$ cat config.mk
export PLATFORM = ihp-sg13g2
export DESIGN_NAME = hilo_div_ctrl
export DESIGN_NICKNAME = d
export VERILOG_FILES = /design/src/rtl/hilo_div_ctrl.sv
export SDC_FILE = /design/constraint.sdc
export NUM_CORES = 1
export LEC_CHECK = 0
export ABC_CLOCK_PERIOD_IN_PS = 5100
export BUFFER_PORTS_ARGS = -buffer_cell sg13g2_buf_2
export CORE_AREA = 22 22 172 175
export CTS_CLUSTER_DIAMETER = 40
export DETAILED_ROUTE_END_ITERATION = 16
export DIE_AREA = 0 0 194 197
export HOLD_SLACK_MARGIN = 0.03
export PLACE_DENSITY_LB_ADDON = 0.08
export SETUP_SLACK_MARGIN = 0.4
export SLEW_MARGIN = 20
export SYNTH_ARGS = -nofsm -noshare
export SYNTH_HDL_FRONTEND = slang
export SYNTH_SLANG_ARGS = --single-unit
$ cat constraint.sdc
create_clock -name clk -period 5.1 [get_ports clk]
set_input_delay 0.765 -clock clk [delete_from_list [all_inputs] [get_ports clk]]
set_output_delay 0.765 -clock clk [all_outputs]
set_load 0.1 [all_outputs]
$ cat src/rtl/hilo_div_ctrl.sv
// EX-stage sequencer for DIV/DIVU. Captures operands, pulses the divider
// start, stalls EX while the divider iterates, then commits {rem, quo} into
// the HI/LO pair it owns. Also services HI/LO writes from the non-divide
// path and drains a killed divide so its result never reaches HI/LO.
module hilo_div_ctrl #(
  parameter int DATA_W = 32
) (
  input  logic                  clk,
  input  logic                  rst,
  input  logic                  ex_div_req,
  input  logic                  ex_div_sign,
  input  logic [DATA_W-1:0]     ex_a,
  input  logic [DATA_W-1:0]     ex_b,
  input  logic                  ex_hold,
  input  logic                  flush,
  input  logic [1:0]            hilo_we,
  input  logic [2*DATA_W-1:0]   hilo_wdata,
  output logic                  div_start,
  output logic                  div_sign,
  output logic [DATA_W-1:0]     div_a,
  output logic [DATA_W-1:0]     div_b,
  input  logic                  div_busy,
  input  logic [2*DATA_W-1:0]   div_result,
  output logic                  stall_ex,
  output logic [DATA_W-1:0]     hi,
  output logic [DATA_W-1:0]     lo
);

  typedef enum logic [2:0] {
    S_IDLE,
    S_START,
    S_BUSY,
    S_DONE,
    S_DRAIN
  } state_t;

  state_t              state_q, state_d;
  logic                start_q, start_d;
  logic                sign_q, sign_d;
  logic [DATA_W-1:0]   a_q, a_d;
  logic [DATA_W-1:0]   b_q, b_d;
  logic [DATA_W-1:0]   hi_q, hi_d;
  logic [DATA_W-1:0]   lo_q, lo_d;
  logic                armed_q, armed_d;
  logic                div_wr;

  // Next-state, operand capture, HI/LO write arbitration and EX stall.
  always_comb begin
    state_d  = state_q;
    start_d  = 1'b0;
    sign_d   = sign_q;
    a_d      = a_q;
    b_d      = b_q;
    armed_d  = armed_q;
    div_wr   = 1'b0;
    stall_ex = 1'b0;

    case (state_q)
      S_IDLE: begin
        stall_ex = ex_div_req & ~flush;
        if (ex_div_req && !flush) begin
          a_d     = ex_a;
          b_d     = ex_b;
          sign_d  = ex_div_sign;
          start_d = 1'b1;
          state_d = S_START;
        end
      end
      S_START: begin
        stall_ex = 1'b1;
        // The divider accepts the start at this edge regardless of flush,
        // so a killed op must first see busy rise before it can drain.
        armed_d  = 1'b0;
        state_d  = flush ? S_DRAIN : S_BUSY;
      end
      S_BUSY: begin
        stall_ex = 1'b1;
        if (flush) begin
          armed_d = 1'b1;
          state_d = S_DRAIN;
        end else if (!div_busy) begin
          div_wr  = 1'b1;
          state_d = S_DONE;
        end
      end
      S_DONE: begin
        // Same instruction still sits in EX; its request is not a new divide.
        if (flush || !ex_hold) state_d = S_IDLE;
      end
      S_DRAIN: begin
        stall_ex = ex_div_req;
        armed_d  = armed_q | div_busy;
        if (armed_q && !div_busy) state_d = S_IDLE;
      end
      default: state_d = S_IDLE;
    endcase

    // Divide commit is the younger instruction, so it wins over hilo_we.
    hi_d = hi_q;
    lo_d = lo_q;
    if (div_wr) begin
      hi_d = div_result[2*DATA_W-1:DATA_W];
      lo_d = div_result[DATA_W-1:0];
    end else begin
      if (hilo_we[1]) hi_d = hilo_wdata[2*DATA_W-1:DATA_W];
      if (hilo_we[0]) lo_d = hilo_wdata[DATA_W-1:0];
    end
  end

  // State and output registers; the divider shares this reset.
  always_ff @(posedge clk or posedge rst) begin
    if (rst) begin
      state_q <= S_IDLE;
      start_q <= 1'b0;
      sign_q  <= 1'b0;
      a_q     <= '0;
      b_q     <= '0;
      hi_q    <= '0;
      lo_q    <= '0;
      armed_q <= 1'b0;
    end else begin
      state_q <= state_d;
      start_q <= start_d;
      sign_q  <= sign_d;
      a_q     <= a_d;
      b_q     <= b_d;
      hi_q    <= hi_d;
      lo_q    <= lo_d;
      armed_q <= armed_d;
    end
  end

  assign div_start = start_q;
  assign div_sign  = sign_q;
  assign div_a     = a_q;
  assign div_b     = b_q;
  assign hi        = hi_q;
  assign lo        = lo_q;

endmodule

After elaboration in Yosys (flattened, before gate mapping). Cells that the tools add are included.

Flip-flop bits (word level): 134. Latch bits: 0. Bits in writable memories: 0. Memory bits (read-only): 0. Bits of input ports: 201. Logic and storage cells: 53. Memories kept: 0.

$add $sub $neg: 0. Multipliers: 0. Divide/modulo/power cells: 0. Order comparisons: 0. Equality and inequality tests: 9. Shift operators: 0. Multiplexer cells: 19. Bitwise operators: 3. Reduce and logical (&&, ||, !) cells: 14.

Operators by type and width (number): 2-to-1 mux 32 bit (4); 2-to-1 mux 3 bit (6); case mux 3 bit (5 select lines) (1); inequality test 2 bit, second input constant (4); equality test 3 x 2 -> 1 bit, second input constant (2); 2-to-1 mux 1 bit (6); case mux 1 bit (3 select lines) (2); AND reduction 2 bit (2); AND reduction 4 bit (1); nonzero test 2 bit (2); equality test 3 x 1 -> 1 bit, second input constant (1); equality test 3 bit, second input constant (1); zero test 1 bit (3); zero test 3 bit (1); inequality test 3 bit, second input constant (1); nonzero test 3 bit (1); logical AND 1 bit (2); OR reduction 2 bit (1); AND 1 bit (1); logical OR 1 bit (1); inverter 1 bit (1); OR 1 bit (1).

Depth between registers and ports, before layout. Gate-level depths: netlist (run 1).

Word-level depth: 4. Mapped depth: 7. Depth with buffers taken out: 3.

Worst setup path before layout (run 1). No wires, ideal clock.

Path type: input -> output. Start: input port flush. End: output port stall_ex. Arrival time: 1.602 ns. Data required time: 4.335 ns. Slack: 2.733 ns. Cell stages on the path: 2. Cell sequence: nor2b_1 o21ai_1.

Longest elaborated chain between the ends: 3.

Ends and longest elaborated chain: start, declared (RTL line 15) `input logic flush,`; inverter 1 bit (RTL line 60) `stall_ex = ex_div_req & ~flush;`; AND 1 bit (RTL line 60); case mux 1 bit (3 select lines) (RTL line 58) `case (state_q)`; end, declared (RTL line 24) `output logic stall_ex,`.

Every way passes these cells.

Final worst setup path (run 1).
Start: input port flush. End: register b_q[0], in the netlist div_b[0].

Longest elaborated chain between the ends: 3.

Ends and longest elaborated chain: zero test 1 bit (RTL line 61) `if (ex_div_req && !flush) begin`; logical AND 1 bit (RTL line 61); AND reduction 2 bit (no source line); end signal, assigned (RTL line 117) `b_q <= '0;`; end signal, assigned (RTL line 126) `b_q <= b_d;`; end, declared (RTL line 41) `logic [DATA_W-1:0] b_q, b_d;`.

Every way passes these cells. A chain may end at the register's enable or synchronous reset.

==> metrics.txt, run 1 <==
status complete, but fails checks; failing checks fanout limit; overall track demand over capacity in global routing 9.619%; Port Buffers 331; # placed instances 740; min cycle time layout 2115 ps; average wire per standard cell 35.45 um; tap cells 0; Synth Cell Area 0.01103 mm^2; sequential area share after synthesis 59.52%; vias per cell 5.463; Worst Path Required 5330 ps; largest net degree at the start of global routing 17; library cells used by synthesis 24; DP Area 0.01373 mm^2; via count 4343; cts repair resizes 0; power per cell area 338.5 mW/mm^2; Synth Net Count 584; Slew @ Worst Pin 301.4 ps; initial antenna violation count 0; Syn-to-layout area delta 38.38%; final setup fails 0; Finished Layout Cells 795; Pre-antenna DRT Iters 4; clk_skew 9.979 ps; CTS HTree Levels 5; DP HPWL 23520 um; r2r setup slk 3170 ps; clock root cell buf_8; crit path kind input port to flop; maximum VDD drop 0.004548 V; CTS tree built; Die Wd 194 um; total power 5.166 mW; die area 0.03822 mm^2; Clock transition at path regs 20 ps; DRT antenna net count 0; post-synth top area cell dfrbpq_1; CTS Buf Count 49; cell count after synthesis 383; Skew-Pair Late Insertion Delay 360 ps; total congestion overflow 0; Max Fclk 472.9 MHz; leakage power 602.1 nW; Worst setup SP type input port; # DRC 0; worst hold-check path type flop to flop; final non-filler cell area 0.01526 mm^2; Synth Register Bits 134; initial core utilization 48.71%; Final Hold Viols 0; Core Area 0.02264 mm^2; Setup TNS 0 ps; Worst Path Arrival 2350 ps; share of the synthesized area in the top cell type 59.52%; critical path fanouts, max 8; Post-CTS Setup Bufs 0; share of cells above drive strength 1 48.18%; std cell rows 40; largest cells by area after synthesis dfrbpq_1 60%, mux2_1 32%, buf_16 4.5%; RSZ-0062 raised after global routing no; final net count 992; Post-Route WL 28180 um; max-fanout violation count 1; clock tree buffer depth 3; first-pass GRT wire length 39720 um; Mean Syn Cell Area 28.80 um^2; initial drt markers 140; Worst slew margin 87.98%; # clock sinks 134; crit end category flop; I/O pin cnt 332; RD Place Congestion 0.6255; synthesis warning total 1; final core utilization 67.40%; maxcap violations 0; Post-CTS Hold Fix Bufs 0; Die H 197 um; vias in the first global route 5032; Max Slew Vio Count 0; Antenna diodes 0; Final period util 41.46%
[area by class of cell]
| cell class | instances | area [um^2] |
|---|---|---|
| timing repair buffer | 382 | 3373 |
| inverter | 4 | 21.77 |
| multi-input combinational | 220 | 3767 |
| sequential | 134 | 6565 |
| fill | 1022 | 7381 |
| clock inverter | 6 | 32.66 |
| clock buffer | 49 | 1504 |
[cell families after synthesis]
| kind of cell | Yosys count | synth area share [%] |
|---|---|---|
| simple gates | 18 | 1.563 |
| mux | 193 | 31.75 |
| compound gates | 9 | 0.8386 |
| flops | 134 | 59.52 |
| buf+inv | 29 | 6.333 |
[per-stage QoR]
| step | setup WS (ps) | hold WS [ps] |
|---|---|---|
| global route | 2888 | 326.6 |
| global placement | 2736 | 307.9 |
| floorplan | 1838 | 305.4 |
| finish | 2985 | 314.2 |
| detailed placement | 2647 | 310.3 |
| CTS | 3006 | 317.0 |
[path summary, 6_finish.rpt]
path                            depth (start not counted)        end  startpoint
worst max-delay path                                    9   div_b[0]       flush
worst min-delay path                                    1  div_a[12]   div_a[12]
worst max register to register                          8   div_b[0]  state_q[1]
worst min register to register                          1  div_a[12]   div_a[12]
max in group asynchronous                               6     lo[17]         rst
min in group asynchronous                               2   div_b[4]         rst
[report_power, final]
group	internal [mW]	total [mW]	switching (mW)
Sequential	1.87	2.00	0.127
Combinational	0.459	1.87	1.41
Clock	0.931	1.30	0.369
[Yosys cell counts, drive strengths merged]
library cell,number
mux2,193
dfrbpq,134
buf,25
inv,4
nand2b,4
o21ai,4
nor2,3
nor2b,3
nor3,3
a21oi,2
and2,2
a21o,1
a221oi,1
a22oi,1
nand2,1
nand3,1
or2,1
[placed cells by master (no fill, tap or decap), drive strengths merged]
cell    netlist  routed
a21o          1       1
a21oi         2       2
a221oi        1       1
a22oi         1       1
and2          2       2
buf          25     431
dfrbpq      134     134
inv           4      10
mux2        193     193
nand2         1       1
nand2b        4       4
nand3         1       1
nor2          3       3
nor2b         3       3
nor3          3       3
o21ai         4       4
or2           1       1
[routing by layer]
metal	track usage, %	vias to the layer above	wire [um]
Metal1	-	2309	-
Metal2	23.59	1982	14930
Metal3	15.53	52	12740
Metal4	0.1627	0	507
Metal5	0	-	0
[critical path: stages]
cell	delay (ps)
buf_2	70
nor2_1	70
nand3_1	270
buf_1	210
buf_1	200
buf_1	210
buf_1	170
buf_1	200
mux2_1	180
[flip-flops by register name (all words and copies together) (netlist names)]
register	count
lo	32
div_b	32
hi	32
div_a	32
state_q	3
armed_q	1
div_start	1
div_sign	1
Power figures use the tool's default switching activity.
==> inputs of run 2 (changes only) <==
ABC_CLOCK_PERIOD_IN_PS = 1950   (was 5100)
CORE_AREA = 22 22 175 178   (was 22 22 172 175)
DIE_AREA = 0 0 197 200   (was 0 0 194 197)
clock period = 1.95 ns   (was 5.1 ns; I/O delays follow)
==> run 2 against run 1 <==
Effect of this change:
- the flow still finishes with violations (fanout limit)
- cell area increased by 1.0%
- clock power increased to 2.6 times the previous value
- critical path type is now flop to output pin
- non-clock buffer count increased by 10
- sequential share of layout area decreased by 0.44 points
- wire length increased by 1.7%
- global-route usage about the same
- hold slack got worse by 200 ps
- register-to-register slack got worse by 2500 ps
- via count increased by 1.2%
- count of clock-buffer cells in the layout unchanged
- final cell count increased by 1.3%
- first-iteration DRC count increased by 32%
==> metrics.txt, run 2 (synthesis gave the netlist of run 1 again) <==
CTS Buf Count 49; initial antenna violation count 0; hold_sp div_result[25]; Antenna diodes 0; vias in the first global route 5022; worst hold-check path type input port to flop; Worst slew margin 86.68%; clk_skew 5.074 ps; overall track demand over capacity in global routing 9.632%; share of cells above drive strength 1 48.94%; first-pass GRT wire length 40540 um; Slew @ Worst Pin 334.0 ps; average wire per standard cell 35.60 um; tap cells 0; clock tree buffer depth 3; Final period util 74.22%; critical path fanouts, max 8; DRT antenna net count 0; Die H 200 um; Worst setup SP type flop; Post-CTS Hold Fix Bufs 0; min cycle time layout 1447 ps; most frequent cells in the layout 335 x buf_2, 193 x mux2_1, 134 x dfrbpq_1; Setup TNS 0 ps; Post-CTS Setup Bufs 0; largest net degree at the start of global routing 17; r2r setup slk 630 ps; Die Wd 197 um; initial core utilization 46.63%; failing checks fanout limit; # DRC 0; Port Buffers 331; status complete, but fails checks; die area 0.03940 mm^2; CTS tree built; final net count 1002; R2R depth 5; Skew-Pair Late Insertion Delay 360 ps; I/O pin cnt 332; FF-to-FF End div_b[17]; Worst Path Required 1660 ps; final setup fails 0; Final Hold Viols 0; via count 4394; Core Area 0.02366 mm^2; clock root cell buf_8; RSZ-0062 raised after global routing no; Worst Hold Depth 2; initial drt markers 185; commonest non-fill, non-tap cell in the layout buf_2; maxcap violations 0; DP HPWL 24240 um; std cell rows 41; cts repair resizes 0; Max Fclk 691.0 MHz; Max Slew Vio Count 0; power per cell area 878.2 mW/mm^2; Pre-antenna DRT Iters 6; final core utilization 65.18%; total power 13.54 mW; crit path kind flop to output pin; crit end category output pin; Clock transition at path regs 20 ps; vias per cell 5.458; # clock sinks 134; maximum VDD drop 0.01346 V; Worst Path Arrival 1150 ps; Post-Route WL 28660 um; total congestion overflow 0; hold endpoint lo[25]; Syn-to-layout area delta 39.79%; leakage power 651.0 nW; max-fanout violation count 1; worst flop-to-flop path startpoint state_q[0]; RD Place Congestion 0.6452; CTS HTree Levels 5
run 2: worst max-delay path, cell delays in order, from the launching register on:
cell      delay [ps]
dfrbpq_1         230
nand2b_2         160
a21o_1           120
o21ai_1           40
buf_2            230
run 2: power by group:
part	total [mW]	switching (mW)	internal, mW
Combinational	4.90	3.68	1.22
Sequential	5.22	0.332	4.89
Clock	3.42	0.982	2.44
run 2: stage by stage:
stage	area, um^2	hold WS (ps)	instances	setup WS, ps
3_3_place_gp	13880	308.2	750	541.1
5_1_grt	15420	88.17	805	412.7
6_report	15420	117.2	805	502.8
4_1_cts	15420	94.21	805	481.7
2_1_floorplan	11040	305.4	383	513.7
3_5_place_dp	13880	308.9	750	478.1
run 2: final cells by class:
class	count	area, um^2
clock inverters	6	32.66
flip-flops and latches	134	6565
clock buffers	49	1504
multi-input cells	220	3767
repair buffers	392	3524
inverters	4	27.22
fillers	1143	8237
run 2: how the worst max path moves through the flow:
stage,startpoint,to,slack [ps],cells after the start
finish,state_q[0],stall_ex,500,4
global route,state_q[0],stall_ex,410,4
detailed placement,flush,hi[23],480,6
CTS,state_q[0],stall_ex,480,4
floorplan,state_q[1],stall_ex,510,4
global placement,flush,hi[24],540,6
run 2: routing by layer:
| layer | global-route usage (%) | vias up | routed length (um) |
|---|---|---|---|
| Metal5 | 0 | - | 17 |
| Metal4 | 0 | 6 | 507 |
| Metal3 | 15.00 | 54 | 12580 |
| Metal2 | 24.70 | 2007 | 15550 |
| Metal1 | - | 2327 | - |
==> inputs of run 3 (changes only) <==
ABC_AREA = 1   (was unset)
ABC_CLOCK_PERIOD_IN_PS = 1300   (was 1950)
CORE_AREA = 22 22 183 186   (was 22 22 175 178)
DIE_AREA = 0 0 205 208   (was 0 0 197 200)
clock period = 1.3 ns   (was 1.95 ns; I/O delays follow)
==> run 3 against run 2 <==
Effect of this change:
- the run still ends with fanout limit unresolved
- flip-flop and latch count stayed put
- total power grew 98%
- global-route usage grew 2.4 points
- via count increased by 74%
- count of clock-buffer cells in the layout increased by 1
- hold slack worse by 81 ps
- wire length is 82% higher
- synthesized cell count grew 41%
- critical path type unchanged
- largest power group is now combinational logic
==> metrics.txt, run 3 <==
die area 0.04264 mm^2; Skew-Pair Late Insertion Delay 380 ps; total power 26.88 mW; Pre-antenna DRT Iters 5; Reg area 0.006802 mm^2; power per cell area 1109 mW/mm^2; ys flop type dfrbpq_1; Final period util 99.42%; pre-CTS setup slack 41.15 ps; CTS HTree Levels 5; # clock sinks 134; DP HPWL 25860 um; vias in the first global route 6911; sequential area share after synthesis 61.42%; leakage power 537.7 nW; CP max stage delay 230 ps; final non-filler cell area 0.02423 mm^2; RD Place Congestion 0.6031; vias per cell 6.190; Setup TNS 0 ps; CTS Buf Count 49; Buf/Inv on CP 2; Max Slew Vio Count 0; commonest non-fill, non-tap cell in the layout buf_2; maximum VDD drop 0.01175 V; max-fanout violation count 1; I/O pin cnt 332; Worst Path Required 1110 ps; first-pass GRT wire length 56040 um; Final WS setup 7.481 ps; area of the multi-input gates 0.003827 mm^2; share of the synthesized area in the top cell type 61.42%; CTS tree built; average wire per standard cell 42.05 um; initial drt markers 806; status complete, but fails checks; clk_skew 12.98 ps; cell count after synthesis 539; maxcap violations 0; worst hold-check path type input port to flop; via count 7663; final net count 1434; grt Metal4 use 0.6354%; Commonest cells post-synth 143 x nand2_1, 137 x nand3_1, 134 x dfrbpq_1, 65 x mux2_1, 11 x inv_1; Syn-to-layout area delta 126.7%; GR Util Metal3 16.82%; overall track demand over capacity in global routing 12.03%; most common cell in the netlist nand2_1; Die Wd 205 um; initial core utilization 40.90%; Worst slew margin 88.16%; Antenna diodes 0; initial antenna violation count 0; min cycle time layout 1293 ps; synthesis warning total 1; Worst Path Arrival 1100 ps; post-synth top area cell dfrbpq_1; std cell rows 43; critical path fanouts, max 6; largest net degree at the start of global routing 17; crit path kind flop to output pin; Die H 208 um; Synth Cell Area 0.01069 mm^2; most frequent cells in the layout 221 x buf_2, 174 x dlygate4sd3_1, 137 x nand3_1; most used routing layer Metal2; Post-Route WL 52060 um; largest cells by area after synthesis dfrbpq_1 61%, nand3_1 12%, mux2_1 11%; Max Fclk 773.7 MHz; Worst setup SP type flop; failing checks fanout limit; Synth Net Count 740; Crit-path slowest cell dfrbpq_2; Core Area 0.02614 mm^2; Port Buffers 331; Mean Syn Cell Area 19.83 um^2; crit end category output pin; library cells used by synthesis 16; CP top delay family simple AND/OR/NAND/NOR gates; Final Hold Viols 0; RSZ-0062 raised after global routing yes; CP dominant cell by count nand3_1; Synth Register Bits 134; Clock transition at path regs 30 ps; # DRC 0; DP Area 0.01429 mm^2; tap cells 0; DRT antenna net count 0; final setup fails 0; Finished Layout Cells 1238; fill cell count 497; clock tree buffer depth 3; Slew @ Worst Pin 296.8 ps; clock root cell buf_8; # placed instances 922; total congestion overflow 0; share of cells above drive strength 1 53.23%; Metal2 usage 32.73%; Critical Path, Cell by Cell inv_1 > nand3_1 > nand3_1 > buf_16
==> run 3: changes by cell type after synthesis, moves of 3 or more <==
cell	delta
nand2_1	+142
nand3_1	+136
mux2_1	-128
buf_16	-11
buf_4	+7
inv_1	+7
buf_2	+6
buf_8	+5
buf_1	+3
nor2_2	+3
o21ai_1	-3
==> run 3: path summary, 6_finish.rpt <==
path                            cells after the start  slack (ps)   endpoint          start
worst min register to register                      2         330     lo[31]         lo[31]
worst max register to register                     11           7     hi[19]     state_q[1]
worst max-delay path                                4           7   stall_ex     state_q[2]
min in group asynchronous                           3         180  div_a[22]            rst
worst min-delay path                                3          40      lo[4]  hilo_wdata[4]
max in group asynchronous                           4         640  div_b[16]            rst
==> run 3: worst register-to-register path, stage by stage (launching register included) <==
cell and delay (ps):
dfrbpq_2 200, buf_2 90, buf_8 70, nand3_1 110, nor2_2 100, buf_8 90
buf_8 80, nor2_2 60, buf_8 90, buf_8 90, nand2_2 50, nand3_1 120
==> run 3: through the flow <==
stage | hold WS, ps | utilization [%]
6_report | 35.80 | 92.70
5_1_grt | 30.64 | 92.70
4_1_cts | 31.49 | 79.49
3_5_place_dp | 298.9 | 54.66
3_3_place_gp | 296.9 | 54.66
2_1_floorplan | 282.1 | -
==> run 3: layer usage <==
metal   routed length [um]  part of all wire [%]
Metal5                  51                 0.098
Metal4                4225                   8.1
Metal3               19200                    37
Metal2               28580                    55
==> run 3: kinds of logic (layout without fill, tap and decap cells) <==
family                 after synthesis  after routing  synth area share, %
AND/OR/NAND/NOR                    291            291                22.27
flip-flops                         134            134                61.42
multiplexers                        65             65                11.03
buffers and inverters               47            746                5.093
AO/OA/AOI/OAI                        2              2               0.1864
==> run 3: cell type report <==
type / count / area share [%]
timing repair buffer: 678 / 49.41
sequential: 134 / 28.07
multi-input combinational: 358 / 15.79
clock buffer: 50 / 6.238
inverter: 12 / 0.3520
clock inverter: 6 / 0.1348
==> run 3: what timing repair did <==
item / CTS / global route
setup buffers: 31 / 55
pin swaps: 5 / 12
hold buffers: 173 / 1
endpoints found under the setup margin: 258 / 263
gates resized for setup: 262 / 328
gates cloned: 0 / 0
hold endpoints to repair: 123 / 1
==> run 3: power by group <==
group | internal, mW | switching (mW)
clock | 3.67 | 1.72
combinational | 6.08 | 6.51
sequential | 7.68 | 1.22
